--- config.mk ---
export PLATFORM = asap7
export DESIGN_NAME = cw305_activity_monitor
export DESIGN_NICKNAME = d
export VERILOG_FILES = /design/src/rtl/cw305_status_pkg.sv /design/src/rtl/cw305_activity_monitor_stretcher.sv /design/src/rtl/cw305_activity_monitor.sv
export SDC_FILE = /design/constraint.sdc
export NUM_CORES = 1
export LEC_CHECK = 0
export ABC_AREA = 0
export BUFFER_PORTS_ARGS = -buffer_cell BUFx2_ASAP7_75t_R
export CORE_MARGIN = 2
export CORE_UTILIZATION = 32
export CORNER = TC
export DETAILED_ROUTE_END_ITERATION = 6
export GPL_ROUTABILITY_DRIVEN = 0
export PLACE_DENSITY = 0.59
export REMOVE_ABC_BUFFERS = 1
export SLEW_MARGIN = 15
export SYNTH_ARGS = -nofsm -noshare
export SYNTH_HDL_FRONTEND = slang
export SYNTH_SLANG_ARGS = --single-unit
--- constraint.sdc ---
# times in ps, capacitances in fF
create_clock -name ext_clock -period 745 [get_ports ext_clock]
set_input_delay 149 -clock ext_clock [delete_from_list [all_inputs] [get_ports ext_clock]]
set_output_delay 149 -clock ext_clock [all_outputs]
set_load 2 [all_outputs]
--- src/rtl/cw305_status_pkg.sv ---
// Shared definitions for the CW305 status/indicator block.
// Holds the trigger-measurement FSM state type and the parameter defaults.
package cw305_status_pkg;

    // Trigger-width measurement states
    typedef enum logic {
        IDLE    = 1'b0,
        MEASURE = 1'b1
    } trig_state_e;

    localparam int unsigned NUM_CH_DEF      = 3;
    localparam int unsigned HB_WIDTH_DEF    = 23;
    localparam int unsigned STRETCH_LEN_DEF = 65535;
    localparam int unsigned TRIG_CNT_W_DEF  = 32;

endpackage

--- src/rtl/cw305_activity_monitor_stretcher.sv ---
// activity_stretcher: one activity channel.
// Synchronises a raw asynchronous activity line, detects either edge and
// stretches each event into STRETCH_LEN cycles of LED-on time.
// Ports:
//   ext_clock  - block clock
//   AND_resets - async active-low reset
//   freeze     - hold the stretch counter and drop events
//   act_in     - raw asynchronous activity signal
//   act_led    - registered stretched indicator
module activity_stretcher
    import cw305_status_pkg::*;
#(
    parameter int unsigned STRETCH_LEN = STRETCH_LEN_DEF
) (
    input  logic ext_clock,
    input  logic AND_resets,
    input  logic freeze,
    input  logic act_in,
    output logic act_led
);

    localparam int unsigned STRETCH_W = $clog2(STRETCH_LEN + 1);

    logic                 sync1;
    logic                 sync2;
    logic                 sync3;
    logic [STRETCH_W-1:0] cnt;
    logic                 event_c;

    // Either polarity of the synchronised input counts as activity
    assign event_c = sync2 ^ sync3;

    // Synchroniser, edge-detect flop and stretch counter
    always_ff @(posedge ext_clock or negedge AND_resets) begin
        if (!AND_resets) begin
            sync1   <= 1'b0;
            sync2   <= 1'b0;
            sync3   <= 1'b0;
            cnt     <= '0;
            act_led <= 1'b0;
        end else begin
            sync1   <= act_in;
            sync2   <= sync1;
            sync3   <= sync2;
            // Frozen cycles neither count nor accept events; a reload
            // on the last lit cycle keeps the LED on without a gap.
            if (!freeze) begin
                if (event_c) begin
                    cnt <= STRETCH_W'(STRETCH_LEN);
                end else if (cnt != '0) begin
                    cnt <= cnt - STRETCH_W'(1);
                end
            end
            act_led <= (cnt != '0);
        end
    end

endmodule

--- src/rtl/cw305_activity_monitor.sv ---
// cw305_activity_monitor: LED / measurement status block for the CW305 top.
// Heartbeat divider, NUM_CH stretched activity indicators and a trigger
// pulse-width counter. Heartbeat and stretchers freeze while the capture
// trigger is high and quiet_en is set; trigger measurement never freezes.
// Ports:
//   ext_clock     - block clock
//   AND_resets    - async active-low reset
//   trig_in       - capture trigger (synchronous)
//   quiet_en      - enable freezing during trigger
//   act_in        - raw asynchronous activity lines
//   hb_out        - heartbeat, MSB of free-running counter
//   act_led       - stretched activity indicators
//   trig_cycles   - width of last completed trigger pulse (saturating)
//   trig_valid    - one-cycle strobe when trig_cycles updates
//   trig_overflow - last measurement saturated
module cw305_activity_monitor
    import cw305_status_pkg::*;
#(
    parameter int unsigned NUM_CH      = NUM_CH_DEF,
    parameter int unsigned HB_WIDTH    = HB_WIDTH_DEF,
    parameter int unsigned STRETCH_LEN = STRETCH_LEN_DEF,
    parameter int unsigned TRIG_CNT_W  = TRIG_CNT_W_DEF
) (
    input  logic                  ext_clock,
    input  logic                  AND_resets,
    input  logic                  trig_in,
    input  logic                  quiet_en,
    input  logic [NUM_CH-1:0]     act_in,
    output logic                  hb_out,
    output logic [NUM_CH-1:0]     act_led,
    output logic [TRIG_CNT_W-1:0] trig_cycles,
    output logic                  trig_valid,
    output logic                  trig_overflow
);

    logic                  freeze_c;
    logic [HB_WIDTH-1:0]   hb_cnt;
    trig_state_e           state;
    logic                  trig_d;
    logic [TRIG_CNT_W-1:0] meas_cnt;
    logic                  meas_ovf;

    assign freeze_c = quiet_en & trig_in;
    assign hb_out   = hb_cnt[HB_WIDTH-1];

    // Heartbeat divider, wraps naturally
    always_ff @(posedge ext_clock or negedge AND_resets) begin
        if (!AND_resets) begin
            hb_cnt <= '0;
        end else if (!freeze_c) begin
            hb_cnt <= hb_cnt + HB_WIDTH'(1);
        end
    end

    // One stretcher per activity channel
    for (genvar i = 0; i < NUM_CH; i++) begin : g_ch
        activity_stretcher #(
            .STRETCH_LEN (STRETCH_LEN)
        ) u_stretch (
            .ext_clock  (ext_clock),
            .AND_resets (AND_resets),
            .freeze     (freeze_c),
            .act_in     (act_in[i]),
            .act_led    (act_led[i])
        );
    end

    // Trigger-width measurement FSM with registered outputs
    always_ff @(posedge ext_clock or negedge AND_resets) begin
        if (!AND_resets) begin
            state         <= IDLE;
            trig_d        <= 1'b0;
            meas_cnt      <= '0;
            meas_ovf      <= 1'b0;
            trig_cycles   <= '0;
            trig_valid    <= 1'b0;
            trig_overflow <= 1'b0;
        end else begin
            trig_d     <= trig_in;
            trig_valid <= 1'b0;
            case (state)
                IDLE: begin
                    if (trig_in && !trig_d) begin
                        meas_cnt <= TRIG_CNT_W'(1);
                        meas_ovf <= 1'b0;
                        state    <= MEASURE;
                    end
                end
                MEASURE: begin
                    if (trig_in) begin
                        // Saturate rather than wrap on very long pulses
                        if (&meas_cnt) begin
                            meas_ovf <= 1'b1;
                        end else begin
                            meas_cnt <= meas_cnt + TRIG_CNT_W'(1);
                        end
                    end else begin
                        trig_cycles   <= meas_cnt;
                        trig_overflow <= meas_ovf;
                        trig_valid    <= 1'b1;
                        state         <= IDLE;
                    end
                end
                default: state <= IDLE;
            endcase
        end
    end

endmodule

--- asap7_excerpts/config.mk ---
# Excerpt of asap7/config.mk
# The design's config.mk overrides what is set with ?=.
export DONT_USE_CELLS          = *x1p*_ASAP7* *xp*_ASAP7*
export DONT_USE_CELLS          += SDF* ICG*
export PLACE_DENSITY ?= 0.60
export MIN_ROUTING_LAYER       ?= M2
export MIN_CLK_ROUTING_LAYER   ?= M4
export MAX_ROUTING_LAYER       ?= M7
--- asap7_excerpts/tech.lef ---
# Excerpt of asap7/lef/asap7_tech_1x_201209.lef
LAYER M1
  TYPE ROUTING ;
  DIRECTION VERTICAL ;
  PITCH 0.036 ;
  WIDTH 0.018 ;
END M1
LAYER M2
  TYPE ROUTING ;
  DIRECTION HORIZONTAL ;
  WIDTH 0.018 ;
  PITCH 0.045 0.036 ;
END M2
LAYER M3
  TYPE ROUTING ;
  DIRECTION VERTICAL ;
  PITCH 0.036 ;
  WIDTH 0.018 ;
END M3
LAYER M4
  TYPE ROUTING ;
  DIRECTION HORIZONTAL ;
  PITCH 0.048 ;
  WIDTH 0.024 ;
END M4
LAYER M5
  TYPE ROUTING ;
  DIRECTION VERTICAL ;
  PITCH 0.048 ;
  WIDTH 0.024 ;
END M5
LAYER M6
  TYPE ROUTING ;
  DIRECTION HORIZONTAL ;
  PITCH 0.064 ;
  WIDTH 0.032 ;
END M6
LAYER M7
  TYPE ROUTING ;
  DIRECTION VERTICAL ;
  PITCH 0.064 ;
  WIDTH 0.032 ;
  TYPE ROUTING ;
  DIRECTION VERTICAL ;
END M7
# Excerpt of asap7/lef/asap7sc7p5t_28_R_1x_220121a.lef
SITE asap7sc7p5t
  CLASS CORE ;
  SIZE 0.054 BY 0.270 ;
END asap7sc7p5t
--- asap7_excerpts/setRC.tcl ---
# Excerpt of asap7/setRC.tcl
# Resistance in kohm and capacitance in fF, per um of wire. Final timing uses extracted values instead.
set_layer_rc -layer M2 -resistance 4.62311E-02 -capacitance 1.84542E-01
set_layer_rc -layer M3 -resistance 3.63251E-02 -capacitance 1.53955E-01
set_layer_rc -layer M4 -resistance 2.03083E-02 -capacitance 1.89434E-01
set_layer_rc -layer M5 -resistance 1.93005E-02 -capacitance 1.71593E-01
set_layer_rc -layer M6 -resistance 1.18619E-02 -capacitance 1.76146E-01
set_layer_rc -layer M7 -resistance 1.25311E-02 -capacitance 1.47030E-01
set_wire_rc -signal -resistance 3.23151E-02 -capacitance 1.73323E-01
set_wire_rc -clock -resistance 5.13971E-02 -capacitance 1.44549E-01
--- asap7_excerpts/cells.lib ---
/* Parts of the Liberty data used for synthesis and timing (excerpt, values as in the source). It
   holds, for a selection of cell families, the type with the most instances after synthesis of the
   first run. Some cells of the worst setup path after layout of the first run are included. Delay
   tables are given for some arcs of that path. Where several tables fit an arc's edges, the slowest
   sets its delay; tables that set no delay on this path are left out. Units and nominal conditions,
   the same in each file, are given once. Other cells, attributes and tables are omitted. */
/* asap7/lib/NLDM/asap7sc7p5t_AO_RVT_TT_nldm_211120.lib.gz */
library (asap7sc7p5t_AO_RVT_TT_nldm_211120) {
  delay_model : table_lookup;
  capacitive_load_unit (1,ff);
  leakage_power_unit : "1pW";
  time_unit : "1ps";
  voltage_unit : "1V";
  nom_temperature : 25;
  nom_voltage : 0.7;
  operating_conditions (PVT_0P7V_25C) {
    process : 1;
    temperature : 25;
    voltage : 0.7;
  }
  cell (AO21x1_ASAP7_75t_R) {
    area : 0.08748;
    leakage_power () {
      value : 121.333;
    }
    pin (Y) {
      direction : output;
      function : "(A1 * A2) + (B)";
    }
    pin (A1) {
      direction : input;
      capacitance : 0.556025;
    }
    pin (A2) {
      direction : input;
      capacitance : 0.57002;
    }
    pin (B) {
      direction : input;
      capacitance : 0.570737;
    }
  }
}
/* asap7/lib/NLDM/asap7sc7p5t_INVBUF_RVT_TT_nldm_220122.lib.gz */
library (asap7sc7p5t_INVBUF_RVT_TT_nldm_211120) {
  cell (INVx1_ASAP7_75t_R) {
    area : 0.04374;
    leakage_power () {
      value : 51.1588;
    }
    pin (Y) {
      direction : output;
      function : "!A";
    }
    pin (A) {
      direction : input;
      capacitance : 0.619928;
    }
  }
}
/* asap7/lib/NLDM/asap7sc7p5t_OA_RVT_TT_nldm_211120.lib.gz */
library (asap7sc7p5t_OA_RVT_TT_nldm_211120) {
  lu_table_template (delay_template_7x7_x1) {
    variable_1 : input_net_transition;
    variable_2 : total_output_net_capacitance;
  }
  cell (OA21x2_ASAP7_75t_R) {
    area : 0.10206;
    leakage_power () {
      value : 177.822;
    }
    pin (Y) {
      direction : output;
      function : "(A1 * B) + (A2 * B)";
    }
    pin (A1) {
      direction : input;
      capacitance : 0.554684;
    }
    pin (A2) {
      direction : input;
      capacitance : 0.584891;
    }
    pin (B) {
      direction : input;
      capacitance : 0.572654;
    }
  }
  cell (OA22x2_ASAP7_75t_R) {
    area : 0.1458;
    pin (Y) {
      direction : output;
      function : "(A1 * B1) + (A1 * B2) + (A2 * B1) + (A2 * B2)";
      timing () {
        related_pin : "B1";
        timing_sense : positive_unate;
        timing_type : combinational;
        when : "(A1 * A2 * !B2)";
        cell_fall (delay_template_7x7_x1) {
          index_1 ("5, 10, 20, 40, 80, 160, 320");
          index_2 ("1.44, 2.88, 5.76, 11.52, 23.04, 46.08, 92.16");
          values ( \
            "26.0231, 29.5218, 35.2831, 45.4028, 64.4701, 102, 176.813", \
            "27.3442, 30.8742, 36.6383, 46.7593, 65.8323, 103.362, 178.177", \
            "29.9379, 33.4518, 39.2417, 49.3702, 68.4397, 105.976, 180.79", \
            "34.9139, 38.5259, 44.2176, 54.3665, 73.4219, 110.948, 185.767", \
            "42.6077, 46.3269, 52.2912, 62.5878, 81.7285, 119.268, 194.073", \
            "53.9896, 57.9571, 64.2301, 74.7388, 94.0397, 131.63, 206.394", \
            "70.1279, 74.555, 81.337, 92.2675, 111.746, 149.378, 224.376" \
          );
        }
      }
    }
    pin (A1) {
      direction : input;
      capacitance : 0.547235;
    }
    pin (A2) {
      direction : input;
      capacitance : 0.585863;
    }
    pin (B1) {
      direction : input;
      capacitance : 0.500152;
    }
    pin (B2) {
      direction : input;
      capacitance : 0.554659;
    }
  }
}
/* asap7/lib/NLDM/asap7sc7p5t_SEQ_RVT_TT_nldm_220123.lib */
library (asap7sc7p5t_SEQ_RVT_TT_nldm_220123) {
  cell (DFFASRHQNx1_ASAP7_75t_R) {
    area : 0.37908;
    leakage_power () {
      value : 288.555;
    }
    pin (QN) {
      direction : output;
      function : "IQN";
    }
    pin (CLK) {
      direction : input;
      capacitance : 0.462899;
    }
    pin (D) {
      direction : input;
      capacitance : 0.561679;
    }
    pin (RESETN) {
      direction : input;
      capacitance : 0.73979;
    }
    pin (SETN) {
      direction : input;
      capacitance : 1.07945;
    }
    ff (IQN,IQNN) {
      clear : "!SETN";
      clocked_on : "CLK";
      next_state : "!D";
      preset : "!RESETN";
    }
  }
}
/* asap7/lib/NLDM/asap7sc7p5t_SIMPLE_RVT_TT_nldm_211120.lib.gz */
library (asap7sc7p5t_SIMPLE_RVT_TT_nldm_211120) {
  lu_table_template (delay_template_7x7_x1) {
    variable_1 : input_net_transition;
    variable_2 : total_output_net_capacitance;
  }
  cell (NAND2x1_ASAP7_75t_R) {
    area : 0.08748;
    leakage_power () {
      value : 91.2355;
    }
    pin (Y) {
      direction : output;
      function : "(!A) + (!B)";
    }
    pin (A) {
      direction : input;
      capacitance : 0.990183;
    }
    pin (B) {
      direction : input;
      capacitance : 0.990331;
    }
  }
  cell (OR4x1_ASAP7_75t_R) {
    area : 0.10206;
    pin (Y) {
      direction : output;
      function : "(A) + (B) + (C) + (D)";
      timing () {
        related_pin : "B";
        timing_sense : positive_unate;
        timing_type : combinational;
        cell_fall (delay_template_7x7_x1) {
          index_1 ("5, 10, 20, 40, 80, 160, 320");
          index_2 ("0.72, 1.44, 2.88, 5.76, 11.52, 23.04, 46.08");
          values ( \
            "34.338, 38.4063, 45.0185, 56.0514, 75.7499, 113.464, 188.187", \
            "35.3552, 39.434, 46.0291, 57.0658, 76.7878, 114.492, 189.221", \
            "37.5363, 41.6042, 48.1986, 59.2439, 78.9521, 116.69, 191.4", \
            "42.1769, 46.2311, 52.866, 63.899, 83.5631, 121.275, 196.013", \
            "49.3899, 53.6617, 60.4896, 71.8317, 91.7006, 129.451, 204.191", \
            "60.6361, 65.0833, 72.185, 83.6649, 103.801, 142.077, 216.887", \
            "78.3083, 83.2131, 90.7215, 102.581, 122.955, 161.18, 236.412" \
          );
        }
      }
    }
    pin (A) {
      direction : input;
      capacitance : 0.596175;
    }
    pin (B) {
      direction : input;
      capacitance : 0.551855;
    }
    pin (C) {
      direction : input;
      capacitance : 0.547777;
    }
    pin (D) {
      direction : input;
      capacitance : 0.567232;
    }
  }
}
# Word-level counts from Yosys, hierarchy flattened
# Cells that the tools add are included.
[word_totals]
register_bits = 152
out_inout_bits = 38
[op_classes]
add_sub_neg = 5
eq_ne = 4
muxes = 19
bitwise_logic = 7
n_reduce_logical = 15
[ops]
columns = ["op", "count"]
rows = [
  ["16-bit 2-to-1 mux", 6],
  ["32-bit 2-to-1 mux", 3],
  ["32-bit case mux with 2 select lines", 1],
  ["16-bit nonzero test", 3],
  ["16-bit by 1-bit subtractor with 16-bit output (second input constant)", 3],
  ["32-bit by 1-bit adder with 32-bit output (second input constant)", 1],
  ["32-bit AND reduction", 1],
  ["23-bit by 1-bit adder with 23-bit output (second input constant)", 1],
  ["2-bit AND reduction", 4],
  ["1-bit 2-to-1 mux", 7],
  ["2-bit != test (second input constant)", 3],
  ["3-bit AND reduction", 2],
  ["2-bit nonzero test", 3],
  ["1-bit case mux with 2 select lines", 2],
  ["1-bit NOT", 3],
  ["1-bit XOR", 3],
  ["2-bit by 1-bit != test with 1-bit output (second input constant)", 1],
  ["1-bit bitwise AND", 1],
  ["1-bit logical AND", 1],
  ["1-bit zero test", 1],
]

# Longest topological paths before layout
# Gate-level depths: netlist of the first run.
[depth]
word_depth = 4
depth_mapped = 8
mapped_depth_nobuf = 5

# Modules after synthesis
# A second synthesis of the first run with hierarchy kept.
[unflattened]
hier_cells = 768
area_unflattened_um2 = 116.436
[by_module_without_submodules]
columns = ["mod", "n_inst", "cells_each", "area_per_inst_um2", "seq_area_each_um2"]
rows = [
  ["cw305_activity_monitor", 1, 438, 67.841, 34.875],
  ["activity_stretcher", 3, 110, 16.198, 7.582],
]

# Worst setup path after synthesis of the first run
# OpenSTA, ideal clock, no wires.
[synth_timing]
path_kind = "input port to flip-flop"
start = "in trig_in"
end = "reg hb_cnt[13]"
setup_ps = 18.9
arrival_ps = 400.7
slack_ps = 325.5
stages = 6
n_path_buf = 1
path_cell_list = "BUFx2 -> AND2x4 -> OR4x1 -> OR5x1 -> OR4x1 -> XOR2x2"
[synth_between]
elab_chain_len = 1
[synth_lines]
columns = ["item", "line_no", "rtl"]
rows = [
  ["start: declaration", "cw305_activity_monitor.sv:26", "input logic trig_in,"],
  ["1-bit bitwise AND", "cw305_activity_monitor.sv:43", "assign freeze_c = quiet_en & trig_in;"],
  ["end signal: assignment", "cw305_activity_monitor.sv:51", "hb_cnt <= hb_cnt + HB_WIDTH'(1);"],
  ["end: declaration", "cw305_activity_monitor.sv:37", "logic [HB_WIDTH-1:0] hb_cnt;"],
]
# No other way between the ends.
# A chain may end at the register's enable or synchronous reset.

# Worst setup path after layout of the first run
[layout_timing]
start = "reg meas_cnt[1]"
end = "reg meas_cnt[29]"
[layout_between]
elab_chain_len = 4
elab_cells_between_ends = 7
[layout_lines]
columns = ["item", "line_no", "rtl"]
rows = [
  ["start: declaration", "cw305_activity_monitor.sv:40", "logic [TRIG_CNT_W-1:0] meas_cnt;"],
  ["start signal: assignment", "cw305_activity_monitor.sv:95", "meas_cnt <= meas_cnt + TRIG_CNT_W'(1);"],
  ["32-bit by 1-bit adder with 32-bit output", "cw305_activity_monitor.sv:95", ""],
  ["32-bit 2-to-1 mux", "cw305_activity_monitor.sv:92", "if (&meas_cnt) begin"],
  ["32-bit 2-to-1 mux", "cw305_activity_monitor.sv:90", "if (trig_in) begin"],
  ["32-bit case mux with 2 select lines", "cw305_activity_monitor.sv:81", "case (state)"],
]
# Parallel ways exist; a longest one is shown, timed or not. The select of a mux whose other input is x is not followed.

# The excerpt's cells in the synthesized netlist of the first run
[synth_cells_by_type]
columns = ["lib_cell", "count", "area_um2"]
rows = [
  ["DFFASRHQNx1", 152, 57.620],
  ["INVx1", 105, 4.593],
  ["NAND2x1", 76, 6.648],
  ["OA21x2", 71, 7.246],
  ["AO21x1", 38, 3.324],
  ["OR4x1", 33, 3.368],
  ["OA22x2", 9, 1.312],
  ["types not in the excerpt (31)", 297, 32.061],
  ["all cells", 781, 116.173],
]

# Worst setup path after layout of the first run, arc by arc
# Loads are pin plus wire capacitance. Wire resistance can move a delay away from a plain table lookup.
[layout_launch]
path_kind = "flip-flop to flip-flop"
launch_clock_arrival_ps = 86.1
[layout_arcs]
columns = ["lib_cell", "pins", "edge_in_out", "wire_delay_in_ps", "input_transition_ps", "fanout", "output_load_fF", "cell_delay_ps"]
rows = [
  ["DFFASRHQNx1", "CLK -> QN", "rise -> fall", 0.0, 17.6, 6, 4.81, 80.3],
  ["OR5x1", "B -> Y", "fall -> fall", 0.3, 53.3, 9, 8.70, 83.7],
  ["OR4x1", "B -> Y", "fall -> fall", 1.9, 74.8, 8, 7.65, 76.3],
  ["OA31x2", "A2 -> Y", "fall -> fall", 1.7, 64.7, 40, 30.42, 84.0],
  ["AND5x1", "D -> Y", "fall -> fall", 5.1, 118.4, 1, 0.66, 52.2],
  ["OA22x2", "B1 -> Y", "fall -> fall", 0.1, 10.3, 1, 0.60, 25.4],
]
[layout_capture]
arrival_ps = 497.1
required_time_ps = 823.7
slack_ps = 326.6

==> metrics.csv, run 1 <==
stage,metric,value,unit
critical_path,arrival,497,ps
critical_path,slowest_stage,OA31x2,
clock_tree,root_buffer,BUFx4,
critical_path,regToRegEndpoint,meas_cnt[29]$_DFFE_PN0P_,
floorplan,core_area,353,um2
sta,grt_setup_unrepaired,no,
logic_synthesis,synth_top_area_frac,0.496,
critical_path,cp_slowest_stage_delay,84,ps
logic_synthesis,syn_area_per_cell,0.149,um2
routing,finalWirelength,2.09,mm
critical_path,endpoint_kind,register,
routing,vias,7395,
placed_design,portBuffers,44,
routing,wl_m2,866,um
routing,vias_per_cell,6.64,
placed_design,preCtsSetupSlack,296,ps
sta,tightest_slew,205,ps
sta,drv_slew,0,
routing,m4_length,114,um
routing,avgRoutedWirePerCell,1.88,um
clock_tree,cts-buffers-inserted,17,
routing,postRouteAntennaNets,0,
logic_synthesis,synthArstFlopShare,1.00,
floorplan,start_util,0.329,
final_layout,drive_gt1_frac,0.258,
clock_tree,cts_tree,built,
critical_path,critPathKind,register to register,
sta,max_freq,2.39,GHz
hold_path,min_path_type,register to register,
clock_tree,post_cts_resized,0,
final_layout,area_growth,14.9,%
global_routing,grt_max_degree,89,
logic_synthesis,ys_seq_area_frac,0.496,
clock_tree,cts_sinks,152,
sta,fin_crit_sh,0.562,
sta,finalClockSkew,6.49,ps
clock_tree,holdBufCountCts,0,
critical_path,r2r_slack,327,ps
clock_tree,clk_pin_slew_worst_paths,18,ps
placed_design,hpwl,1.45,mm
sta,final.min_clock_period,418,ps
critical_path,cp_cell_sequence,OR5x1 > OR4x1 > OA31x2 > AND5x1 > OA22x2,
power,p_leak,91.3,nW
critical_path,crit_required,824,ps
critical_path,rr_startpoint,meas_cnt[1]$_DFFE_PN0P_,
logic_synthesis,synthCells,781,
logic_synthesis,syn_area,116,um2
floorplan,die_x,23.1,um
clock_tree,clk_latency,87,ps
critical_path,reg2reg_depth,5,
critical_path,critPathMaxFanout,40,
sta,relSlewSlack,0.360,
floorplan,dieHeight,23.1,um
clock_tree,clockBufferDepth,2,
power,powerDensity,4270,nW/um2
sta,fin_tns_setup,0,ps
global_routing,grt_pass1_wl,3.41,mm
routing,m3_length,1.07,mm
critical_path,setup.worst_path.start_class,register,
critical_path,critPathLaunch,meas_cnt[1]$_DFFE_PN0P_,
global_routing,grt_pass1_vias,6793,
run_status,outcome,completed,
floorplan,rows,69,
logic_synthesis,synth_cell_types,38,
logic_synthesis,synth_ff_type,DFFASRHQNx1,
floorplan,io_pins,45,
sta,hold_viol,0,
power,vdd_drop_max,1640,uV
logic_synthesis,yosys_warnings,1,
logic_synthesis,ys_ff_latch,152,
routing,drtIter0Drc,196,
clock_tree,h-tree-depth,4,
logic_synthesis,synth_largest_area_cell,DFFASRHQNx1,
clock_tree,cts_setup_buffers,0,
logic_synthesis,synthTopCellsByCount,"DFFASRHQNx1, INVx1, NAND2x1, OA21x2, AO21x1",
floorplan,die_area,531,um2
logic_synthesis,ys_top_cells_by_area,"DFFASRHQNx1, OA21x2, NAND2x1, INVx1, OR4x1",
final_layout,antenna_cells,0,
sta,final-setup-viol-count,0,
run,cap_violations,0,
routing,drc_errors,0,
critical_path,cp-endpoint,meas_cnt[29]$_DFFE_PN0P_,
routing,firstDrtPassIters,4,
sta,final.setup.worst_slack,327,ps
final_layout,fin_nets,970,
logic_synthesis,yosysMostFrequentCell,DFFASRHQNx1,
global_routing,gr-total-overflow,0,
global_routing,grt_use_total,0.0482,
==> power by group <==
group / total (W) / switching, W / internal, W
registers: 0.000240 / 0.0000197 / 0.000220
logic: 0.000102 / 0.0000535 / 0.0000481
clock network: 0.000229 / 0.000108 / 0.000121
total: 0.000570 / 0.000181 / 0.000389
==> state kept, by name (all words and copies together), names as in the netlist, 3 cells and up <==
name,flops
meas_cnt,32
g_ch.u_stretch.sync2,3
g_ch.u_stretch.act_led,3
trig_cycles,32
hb_cnt,23
g_ch.u_stretch.sync1,3
g_ch.u_stretch.cnt,48
g_ch.u_stretch.sync3,3
==> kinds of logic (layout without fill, tap and decap cells) <==
family,Yosys count,count (layout),share of synthesized area
AND/OR/NAND/NOR,286,286,0.234
AO/OA/AOI/OAI,170,170,0.162
flip-flops,152,152,0.496
buffers and inverters,141,185,0.0649
XOR/XNOR,31,31,0.0428
other,1,152,0.000377
==> area by class of cell <==
class | count | area (um2)
fill | 1662 | 220
sequential | 152 | 57.6
multi-input combinational | 487 | 51.0
tie | 152 | 6.65
inverter | 105 | 4.59
tap | 138 | 4.02
timing repair buffer | 48 | 3.99
clock buffer | 20 | 3.98
clock inverter | 12 | 1.69
==> cell usage in the layout (no fill, tap or decap), types with 28 or more instances in the layout <==
cell / instances
AND2x2: 30
AND3x1: 28
AO21x1: 38
BUFx2: 43
DFFASRHQNx1: 152
INVx1: 105
NAND2x1: 76
OA21x2: 71
OR3x1: 29
OR4x1: 33
TIEHIx1: 152
==> layer usage <==
metal  GRT usage  share of wire  vias to the layer above
M2         0.109           0.41                     4260
M4        0.0166          0.054                       46
M1             -              -                     2859
M3        0.0985           0.51                      230
M5        0.0104          0.021                        0
M6             0              0                        0
M7             0              0                        -
==> how the worst min path moves through the flow <==
stage / startpoint / end / slack, ps / cells after the start
final: g_ch[2].u_stretch.sync1$_DFF_PN0_ / g_ch[2].u_stretch.sync2$_DFF_PN0_ / 45 / 1
after global routing: g_ch[2].u_stretch.sync1$_DFF_PN0_ / g_ch[2].u_stretch.sync2$_DFF_PN0_ / 47 / 1
after CTS: g_ch[0].u_stretch.sync1$_DFF_PN0_ / g_ch[0].u_stretch.sync2$_DFF_PN0_ / 46 / 1
after detailed placement: g_ch[0].u_stretch.sync1$_DFF_PN0_ / g_ch[0].u_stretch.sync2$_DFF_PN0_ / 47 / 1
after global placement: g_ch[0].u_stretch.sync1$_DFF_PN0_ / g_ch[0].u_stretch.sync2$_DFF_PN0_ / 47 / 1
after floorplan: g_ch[0].u_stretch.sync1$_DFF_PN0_ / g_ch[0].u_stretch.sync2$_DFF_PN0_ / 47 / 1
==> worst max-delay path, delay by kind of cell (launching register included) <==
family	cells	cell delay [ps]
AO/OA/AOI/OAI	2	109
flip-flops	1	80
AND/OR/NAND/NOR	3	212
==> stage by stage <==
stage | instance area (um2) | std cells | utilization | hold slack [ps] | power [W]
5_1_grt | 134 | 1114 | 0.378 | 47.1 | 0.000589
4_1_cts | 133 | 1113 | 0.377 | 46.3 | 0.000575
3_5_place_dp | 127 | 1081 | 0.361 | 47.2 | 0.000347
3_3_place_gp | 127 | 1081 | 0.361 | 47.0 | 0.000346
2_1_floorplan | 120 | 896 | - | 46.6 | 0.000321
6_report | 134 | 1114 | 0.378 | 44.9 | 0.000570
(Power assumes the default switching activity.)
==> inputs of run 2 (changes only) <==
- clock period: 745 -> 400 ps (I/O delays scaled with it)
==> run 2 against run 1 <==
Effect of this change:
- cell count increased by 2.0%
- global-route usage up 0.084 points
- clock power rose by 85%
- hold slack got worse by 40 ps
- sequential share of layout area shrank 0.57 points
- die area is the same
- flip-flop and latch count unchanged
- final area increased by 1.3%
- maximum frequency up 16%
- critical endpoint unchanged
- clock skew rose by 0.15 ps
- register-to-register slack got worse by 290 ps
- routed wire length up 1.5%
==> metrics.csv, run 2 (synthesis results as in run 1) <==
stage,metric,value,unit,change
power,power_frac_clock,0.399,,was 0.401
placed_design,portBuffers,44,,unchanged
sta,final-setup-viol-count,0,,unchanged
sta,relSlewSlack,0.517,,was 0.360
floorplan,start_util,0.329,,unchanged
clock_tree,post_cts_resized,0,,unchanged
clock_tree,root_buffer,BUFx4,,unchanged
hold_path,hp-start,trig_in,,was g_ch[2].u_stretch.sync1$_DFF_PN0_
clock_tree,clk_latency,87,ps,about the same
final_layout,largest_reg_flops,48,,unchanged
global_routing,grt_pass1_wl,3.47,mm,was 3.41 mm
placed_design,placed_cell_area,129,um2,was 127 um2
routing,drc_errors,0,,unchanged
placed_design,hpwl,1.51,mm,was 1.45 mm
run,cap_violations,0,,unchanged
critical_path,cp_slowest_stage_delay,77,ps,was 84 ps
final_layout,drive_gt1_frac,0.275,,was 0.258
clock_tree,cts_setup_buffers,0,,unchanged
routing,vias,7666,,"was 7,395"
critical_path,endpoint_kind,register,,unchanged
sta,drv_slew,0,,unchanged
clock_tree,cts_tree,built,,unchanged
hold_path,holdPathStages,1,,unchanged
floorplan,core_area,353,um2,unchanged
final_layout,antenna_cells,0,,unchanged
sta,grt_setup_unrepaired,no,,unchanged
critical_path,critPathKind,register to register,,unchanged
hold_path,min_path_type,input pin to register,,was register to register
sta,fin_tns_setup,0,ps,unchanged
critical_path,arrival,439,ps,was 497 ps
clock_tree,cts_sinks,152,,unchanged
final_layout,max_flop_register,g_ch.u_stretch.cnt,,unchanged
critical_path,critPathMaxFanout,40,,unchanged
sta,tightest_slew,154,ps,was 205 ps
routing,firstDrtPassIters,4,,unchanged
power,powerDensity,7850,nW/um2,was 4270 nW/um2
floorplan,die_x,23.1,um,unchanged
global_routing,grt_max_degree,66,,was 89
routing,vias_per_cell,6.75,,was 6.64
final_layout,largestRegisters,"g_ch.u_stretch.cnt (48), meas_cnt (32), trig_cycles (32)",,unchanged
clock_tree,cts-buffers-inserted,17,,unchanged
global_routing,grt_pass1_vias,6829,,"was 6,793"
power,vdd_drop_max,3130,uV,was 1640 uV
floorplan,io_pins,45,,unchanged
floorplan,rows,69,,unchanged
critical_path,cp_cell_sequence,OR5x1 > OR4x1 > OA31x2 > AND5x1 > OA22x2,,unchanged
power,swShare,0.318,,about the same
final_layout,fin_nets,992,,was 970
routing,postRouteAntennaNets,0,,unchanged
critical_path,rr_startpoint,meas_cnt[20]$_DFFE_PN0P_,,was meas_cnt[1]$_DFFE_PN0P_
sta,finalClockSkew,6.64,ps,was 6.49 ps
routing,drtIter0Drc,202,,was 196
power,finalPower,0.00106,W,was 0.000570 W
floorplan,dieHeight,23.1,um,unchanged
critical_path,crit_required,477,ps,was 824 ps
routing,avgRoutedWirePerCell,1.87,um,was 1.88 um
critical_path,reg2reg_depth,5,,unchanged
power,p_leak,94.2,nW,was 91.3 nW
global_routing,gr-total-overflow,0,,unchanged
sta,hold_viol,0,,unchanged
floorplan,die_area,531,um2,unchanged
power,power.internal,0.000725,W,was 0.000389 W
global_routing,grt_use_total,0.0490,,was 0.0482
sta,final.min_clock_period,362,ps,was 418 ps
run_status,outcome,completed,,unchanged
critical_path,regToRegEndpoint,meas_cnt[29]$_DFFE_PN0P_,,unchanged
power,p_seq_frac,0.418,,was 0.420
critical_path,r2r_slack,38,ps,was 327 ps
power,p_switching,0.000337,W,was 0.000181 W
final_layout,fin_area,135,um2,was 134 um2
power,combPwrFrac,0.183,,was 0.178
hold_path,hold-path-endpoint,trig_d$_DFF_PN0_,,was g_ch[2].u_stretch.sync2$_DFF_PN0_
critical_path,slowest_stage,OA31x2,,unchanged
final_layout,area_growth,16.5,%,was 14.9%
routing,finalWirelength,2.13,mm,was 2.09 mm
sta,fin_crit_sh,0.905,,was 0.562
clock_tree,clockBufferDepth,2,,unchanged
final_layout,final_cell_mix,"DFFASRHQNx1, TIEHIx1, INVx1",,unchanged
sta,max_freq,2.76,GHz,was 2.39 GHz
clock_tree,clk_pin_slew_worst_paths,19,ps,was 18 ps
critical_path,setup.worst_path.start_class,register,,unchanged
clock_tree,h-tree-depth,4,,unchanged
==> run 2: power groups by stage <==
stage               sequential [W]  clock (W)  combinational, W
CTS                       0.000445   0.000431          0.000198
detailed placement        0.000453          0          0.000197
global placement          0.000453          0          0.000196
floorplan                 0.000450          0          0.000147
global route              0.000447   0.000445          0.000207
finish                    0.000444   0.000423          0.000194
==> run 2: how the worst max path moves through the flow <==
stage                                        start                    endpoint  cells past startpoint
after global routing      meas_cnt[19]$_DFFE_PN0P_    meas_cnt[29]$_DFFE_PN0P_                      5
after global placement                     trig_in      hb_cnt[13]$_DFFE_PN0N_                      6
after CTS                 meas_cnt[20]$_DFFE_PN0P_    meas_cnt[29]$_DFFE_PN0P_                      5
after detailed placement                   trig_in      hb_cnt[13]$_DFFE_PN0N_                      6
after floorplan                    state$_DFF_PN0_  trig_cycles[0]$_DFFE_PN0P_                      2
final                     meas_cnt[20]$_DFFE_PN0P_    meas_cnt[29]$_DFFE_PN0P_                      5
==> run 2: critical path: cells and delay by family (launching register included) <==
family	cells	cell delay [ps]
flip-flops	1	75
AO/OA/AOI/OAI	2	102
AND/OR/NAND/NOR	3	172
==> run 2: what timing repair did <==
| item | in CTS | in global routing |
|---|---|---|
| endpoints found under the setup margin | 0 | 0 |
| hold endpoints to repair | 3 | 0 |
| hold buffers | 3 | 0 |
==> run 2: layer usage <==
layer / wire length, um / GRT usage / vias up
M7: 0 / 0 / -
M6: 0 / 0 / 0
M5: 29 / 0.00883 / 0
M4: 139 / 0.0166 / 42
M3: 1100 / 0.102 / 307
M2: 852 / 0.111 / 4414
M1: - / - / 2903
==> run 2: through the flow <==
step	cells	hold slack, ps	utilization	setup WS, ps
finish	1136	5.41	0.383	38.0
global route	1136	2.09	0.383	27.4
CTS	1136	3.45	0.383	38.9
detailed placement	1101	47.5	0.366	43.3
global placement	1101	47.5	0.366	44.8
floorplan	896	46.6	-	2.62
==> run 2: cell type report <==
| class | instances | area (um2) |
|---|---|---|
| fill | 1668 | 218 |
| sequential | 152 | 57.6 |
| multi-input combinational | 487 | 51.0 |
| tie | 152 | 6.65 |
| timing repair buffer | 70 | 5.58 |
| inverter | 105 | 4.59 |
| tap | 138 | 4.02 |
| clock buffer | 20 | 3.95 |
| clock inverter | 12 | 1.92 |
==> inputs of run 3 (changes only) <==
- ABC_AREA: 0 -> 1
==> run 3 against run 2 <==
Effect of this change:
- final area increased by 15%
- sequential power is essentially flat
- utilization is 1.6 points lower
- via count rose by 8.7%
- cell count is 21% higher
- clock-buffer cell count grew 3
- critical endpoint is now meas_cnt[21]$_DFFE_PN0P_
==> metrics.csv, run 3 <==
stage,metric,value,unit,change
routing,vias_per_cell,6.08,,was 6.75
final_layout,final_cells,1371,,"was 1,136"
floorplan,dieHeight,24.8,um,was 23.1 um
global_routing,gr-total-overflow,0,,unchanged
critical_path,cpLargestDelayFamily,simple AND/OR/NAND/NOR gates,,unchanged
routing,vias,8331,,"was 7,666"
run,cap_violations,0,,unchanged
logic_synthesis,ys_top_cells_by_area,"DFFASRHQNx1, NAND2x1, NOR2x1, OAI21x1, XOR2x2",,"was DFFASRHQNx1, OA21x2, NAND2x1, INVx1, OR4x1"
sta,max_freq,2.86,GHz,was 2.76 GHz
final_layout,seqCellArea,57.6,um2,unchanged
floorplan,rows,76,,was 69
placed_design,portBuffers,44,,unchanged
critical_path,cpMostUsedCell,OAI21x1,,
critical_path,critPathKind,register to register,,unchanged
floorplan,die_area,616,um2,was 531 um2
routing,firstDrtPassIters,2,,was 4
logic_synthesis,synthArstFlopShare,1.00,,unchanged
hold_path,min_path_type,input pin to asynchronous set/reset pin,,was input pin to register
logic_synthesis,yosysMostFrequentCell,NAND2x1,,was DFFASRHQNx1
final_layout,fillers,2110,,"was 1,668"
sta,drv_slew,0,,unchanged
final_layout,final_common_cell,NAND2x1,,
power,power_frac_clock,0.368,,was 0.399
final_layout,drive_gt1_frac,0.146,,was 0.275
final_layout,fin_nets,1216,,was 992
critical_path,cp_cell_sequence,NOR2x1 > NAND2x1 > NOR2x2 > NAND2x2 > OAI21x1 > OR2x2 > OAI21x1,,was OR5x1 > OR4x1 > OA31x2 > AND5x1 > OA22x2
final_layout,largest_reg_flops,48,,unchanged
global_routing,grt_pass1_wl,3.96,mm,was 3.47 mm
sta,relSlewSlack,0.467,,was 0.517
sta,finalClockSkew,7.09,ps,was 6.64 ps
final_layout,largestRegisters,"g_ch.u_stretch.cnt (48), meas_cnt (32), trig_cycles (32)",,unchanged
critical_path,endpoint_kind,register,,unchanged
run_status,outcome,completed,,unchanged
routing,finalWirelength,2.40,mm,was 2.13 mm
power,swShare,0.344,,was 0.318
logic_synthesis,synth_top_area_frac,0.415,,was 0.496
clock_tree,cts_sinks,152,,unchanged
logic_synthesis,syn_area,139,um2,was 116 um2
power,combPwrFrac,0.225,,was 0.183
clock_tree,cts_tree,built,,unchanged
floorplan,die_x,24.8,um,was 23.1 um
critical_path,critPathMaxFanout,27,,was 40
routing,drc_errors,0,,unchanged
logic_synthesis,ys_seq_area_frac,0.415,,was 0.496
routing,avgRoutedWirePerCell,1.75,um,was 1.87 um
global_routing,grt_max_degree,76,,was 66
clock_tree,h-tree-depth,4,,unchanged
logic_synthesis,synth_ff_type,DFFASRHQNx1,,unchanged
power,p_leak,106,nW,was 94.2 nW
clock_tree,root_buffer,BUFx4,,unchanged
sta,tightest_slew,170,ps,was 154 ps
logic_synthesis,synth_cell_types,30,,was 38
clock_tree,clockBufferDepth,2,,unchanged
clock_tree,clk_latency,88,ps,was 87 ps
clock_tree,holdBufCountCts,4,,was 3
critical_path,cp.buffers_inverters,0,,unchanged
power,p_switching,0.000374,W,was 0.000337 W
placed_design,placed_cells,1338,,"was 1,101"
logic_synthesis,syn_area_per_cell,0.137,um2,was 0.149 um2
final_layout,antenna_cells,0,,unchanged
sta,final-setup-viol-count,0,,unchanged
clock_tree,post_cts_resized,0,,unchanged
power,powerDensity,6980,nW/um2,was 7850 nW/um2
floorplan,start_util,0.326,,was 0.329
sta,fin_crit_sh,0.875,,was 0.905
logic_synthesis,synthTopCellsByCount,"NAND2x1, INVx1, DFFASRHQNx1, NOR2x1, OAI21x1",,"was DFFASRHQNx1, INVx1, NAND2x1, OA21x2, AO21x1"
global_routing,grt_pass1_vias,7960,,"was 6,829"
routing,drtIter0Drc,126,,was 202
final_layout,final_cell_mix,"NAND2x1, INVx1, DFFASRHQNx1, TIEHIx1, NOR2x1",,"was DFFASRHQNx1, TIEHIx1, INVx1"
clock_tree,clk_pin_slew_worst_paths,16,ps,was 19 ps
clock_tree,cts-buffers-inserted,17,,unchanged
critical_path,cp_slowest_stage_delay,80,ps,was 77 ps
critical_path,crit_required,461,ps,was 477 ps
routing,postRouteAntennaNets,0,,unchanged
power,vdd_drop_max,2740,uV,was 3130 uV
final_layout,area_growth,12.5,%,was 16.5%
placed_design,hpwl,1.78,mm,was 1.51 mm
sta,hold_viol,0,,unchanged
critical_path,slowest_stage,DFFASRHQNx1,,was OA31x2
final_layout,max_flop_register,g_ch.u_stretch.cnt,,unchanged
floorplan,io_pins,45,,unchanged
sta,grt_setup_unrepaired,no,,unchanged
logic_synthesis,synthCells,1012,,was 781
final_layout,multiInputGateArea,70.7,um2,was 51.0 um2
logic_synthesis,ys_ff_latch,152,,unchanged
power,p_seq_frac,0.407,,was 0.418
power,power.internal,0.000715,W,was 0.000725 W
critical_path,arrival,411,ps,was 439 ps
global_routing,grt_use_total,0.0491,,was 0.0490
floorplan,core_area,426,um2,was 353 um2
clock_tree,cts_setup_buffers,0,,unchanged
critical_path,setup.worst_path.start_class,register,,unchanged
power,finalPower,0.00109,W,was 0.00106 W
logic_synthesis,synth_largest_area_cell,DFFASRHQNx1,,unchanged
sta,final.min_clock_period,350,ps,was 362 ps
logic_synthesis,yosys_warnings,1,,unchanged
-- run 3: cell count changes after synthesis, moves of 32 or more --
cell     previous run  this run
NOR2x1             25       150
NAND2x1            76       179
OAI21x1            23        98
OA21x2             71         6
INVx1             105       155
NAND3x1             4        46
OR4x1              33         1
-- run 3: kinds of logic (layout without fill, tap and decap cells) --
group / count (synthesis) / count (layout) / synth area share
and+or+nand+nor: 430 / 430 / 0.302
DFF: 152 / 152 / 0.415
AOI/OAI and AO/OA: 181 / 181 / 0.142
buffers and inverters: 191 / 247 / 0.0751
xor gates and xnor gates: 57 / 57 / 0.0659
other: 1 / 152 / 0.000315
-- run 3: worst paths after layout --
path,start,end,slack [ps],depth (start not counted)
min,AND_resets,g_ch[0].u_stretch.cnt[9]$_DFFE_PN0P_,6,1
max,meas_cnt[4]$_DFFE_PN0P_,meas_cnt[21]$_DFFE_PN0P_,50,7
min in group ext_clock,act_in[2],g_ch[2].u_stretch.sync1$_DFF_PN0_,9,2
min reg2reg,g_ch[2].u_stretch.sync1$_DFF_PN0_,g_ch[2].u_stretch.sync2$_DFF_PN0_,46,1
max reg2reg,meas_cnt[4]$_DFFE_PN0P_,meas_cnt[21]$_DFFE_PN0P_,50,7
max in group asynchronous,AND_resets,meas_cnt[21]$_DFFE_PN0P_,267,2
-- run 3: power by group through the flow --
stage	combinational (W)	clock, W	sequential [W]
after detailed placement	0.000246	0	0.000452
after global placement	0.000244	0	0.000451
after floorplan	0.000209	0	0.000446
after CTS	0.000247	0.000410	0.000444
final	0.000245	0.000401	0.000443
after global routing	0.000261	0.000426	0.000448
-- run 3: through the flow --
stage                     area [um2]  hold WS [ps]  setup slack (ps)  setup TNS, ps  utilization
final                            156          6.27              50.1              0        0.367
after global routing             156          2.45              36.1              0        0.367
after CTS                        156          5.50              50.5              0        0.367
after detailed placement         151          47.8              21.4              0        0.355
after global placement           151          47.5              27.9              0        0.355
after floorplan                  142          46.6             -75.8          -2594            -
-- run 3: area by class of cell --
cell class | instances | area share
Inverter | 156 | 0.0439
Tap cell | 152 | 0.0284
Clock buffer | 23 | 0.0280
Sequential cell | 152 | 0.369
Multi-Input combinational cell | 668 | 0.453
Tie cell | 152 | 0.0426
Timing Repair Buffer | 62 | 0.0320
Clock inverter | 6 | 0.00308
-- run 3: layer usage --
layer | global-route usage | vias up | wire length, um
M1 | - | 3357 | -
M2 | 0.111 | 4682 | 990
M3 | 0.0999 | 248 | 1220
M4 | 0.0189 | 44 | 158
M5 | 0.00887 | 0 | 33
M6 | 0 | 0 | 0
M7 | 0 | - | 0
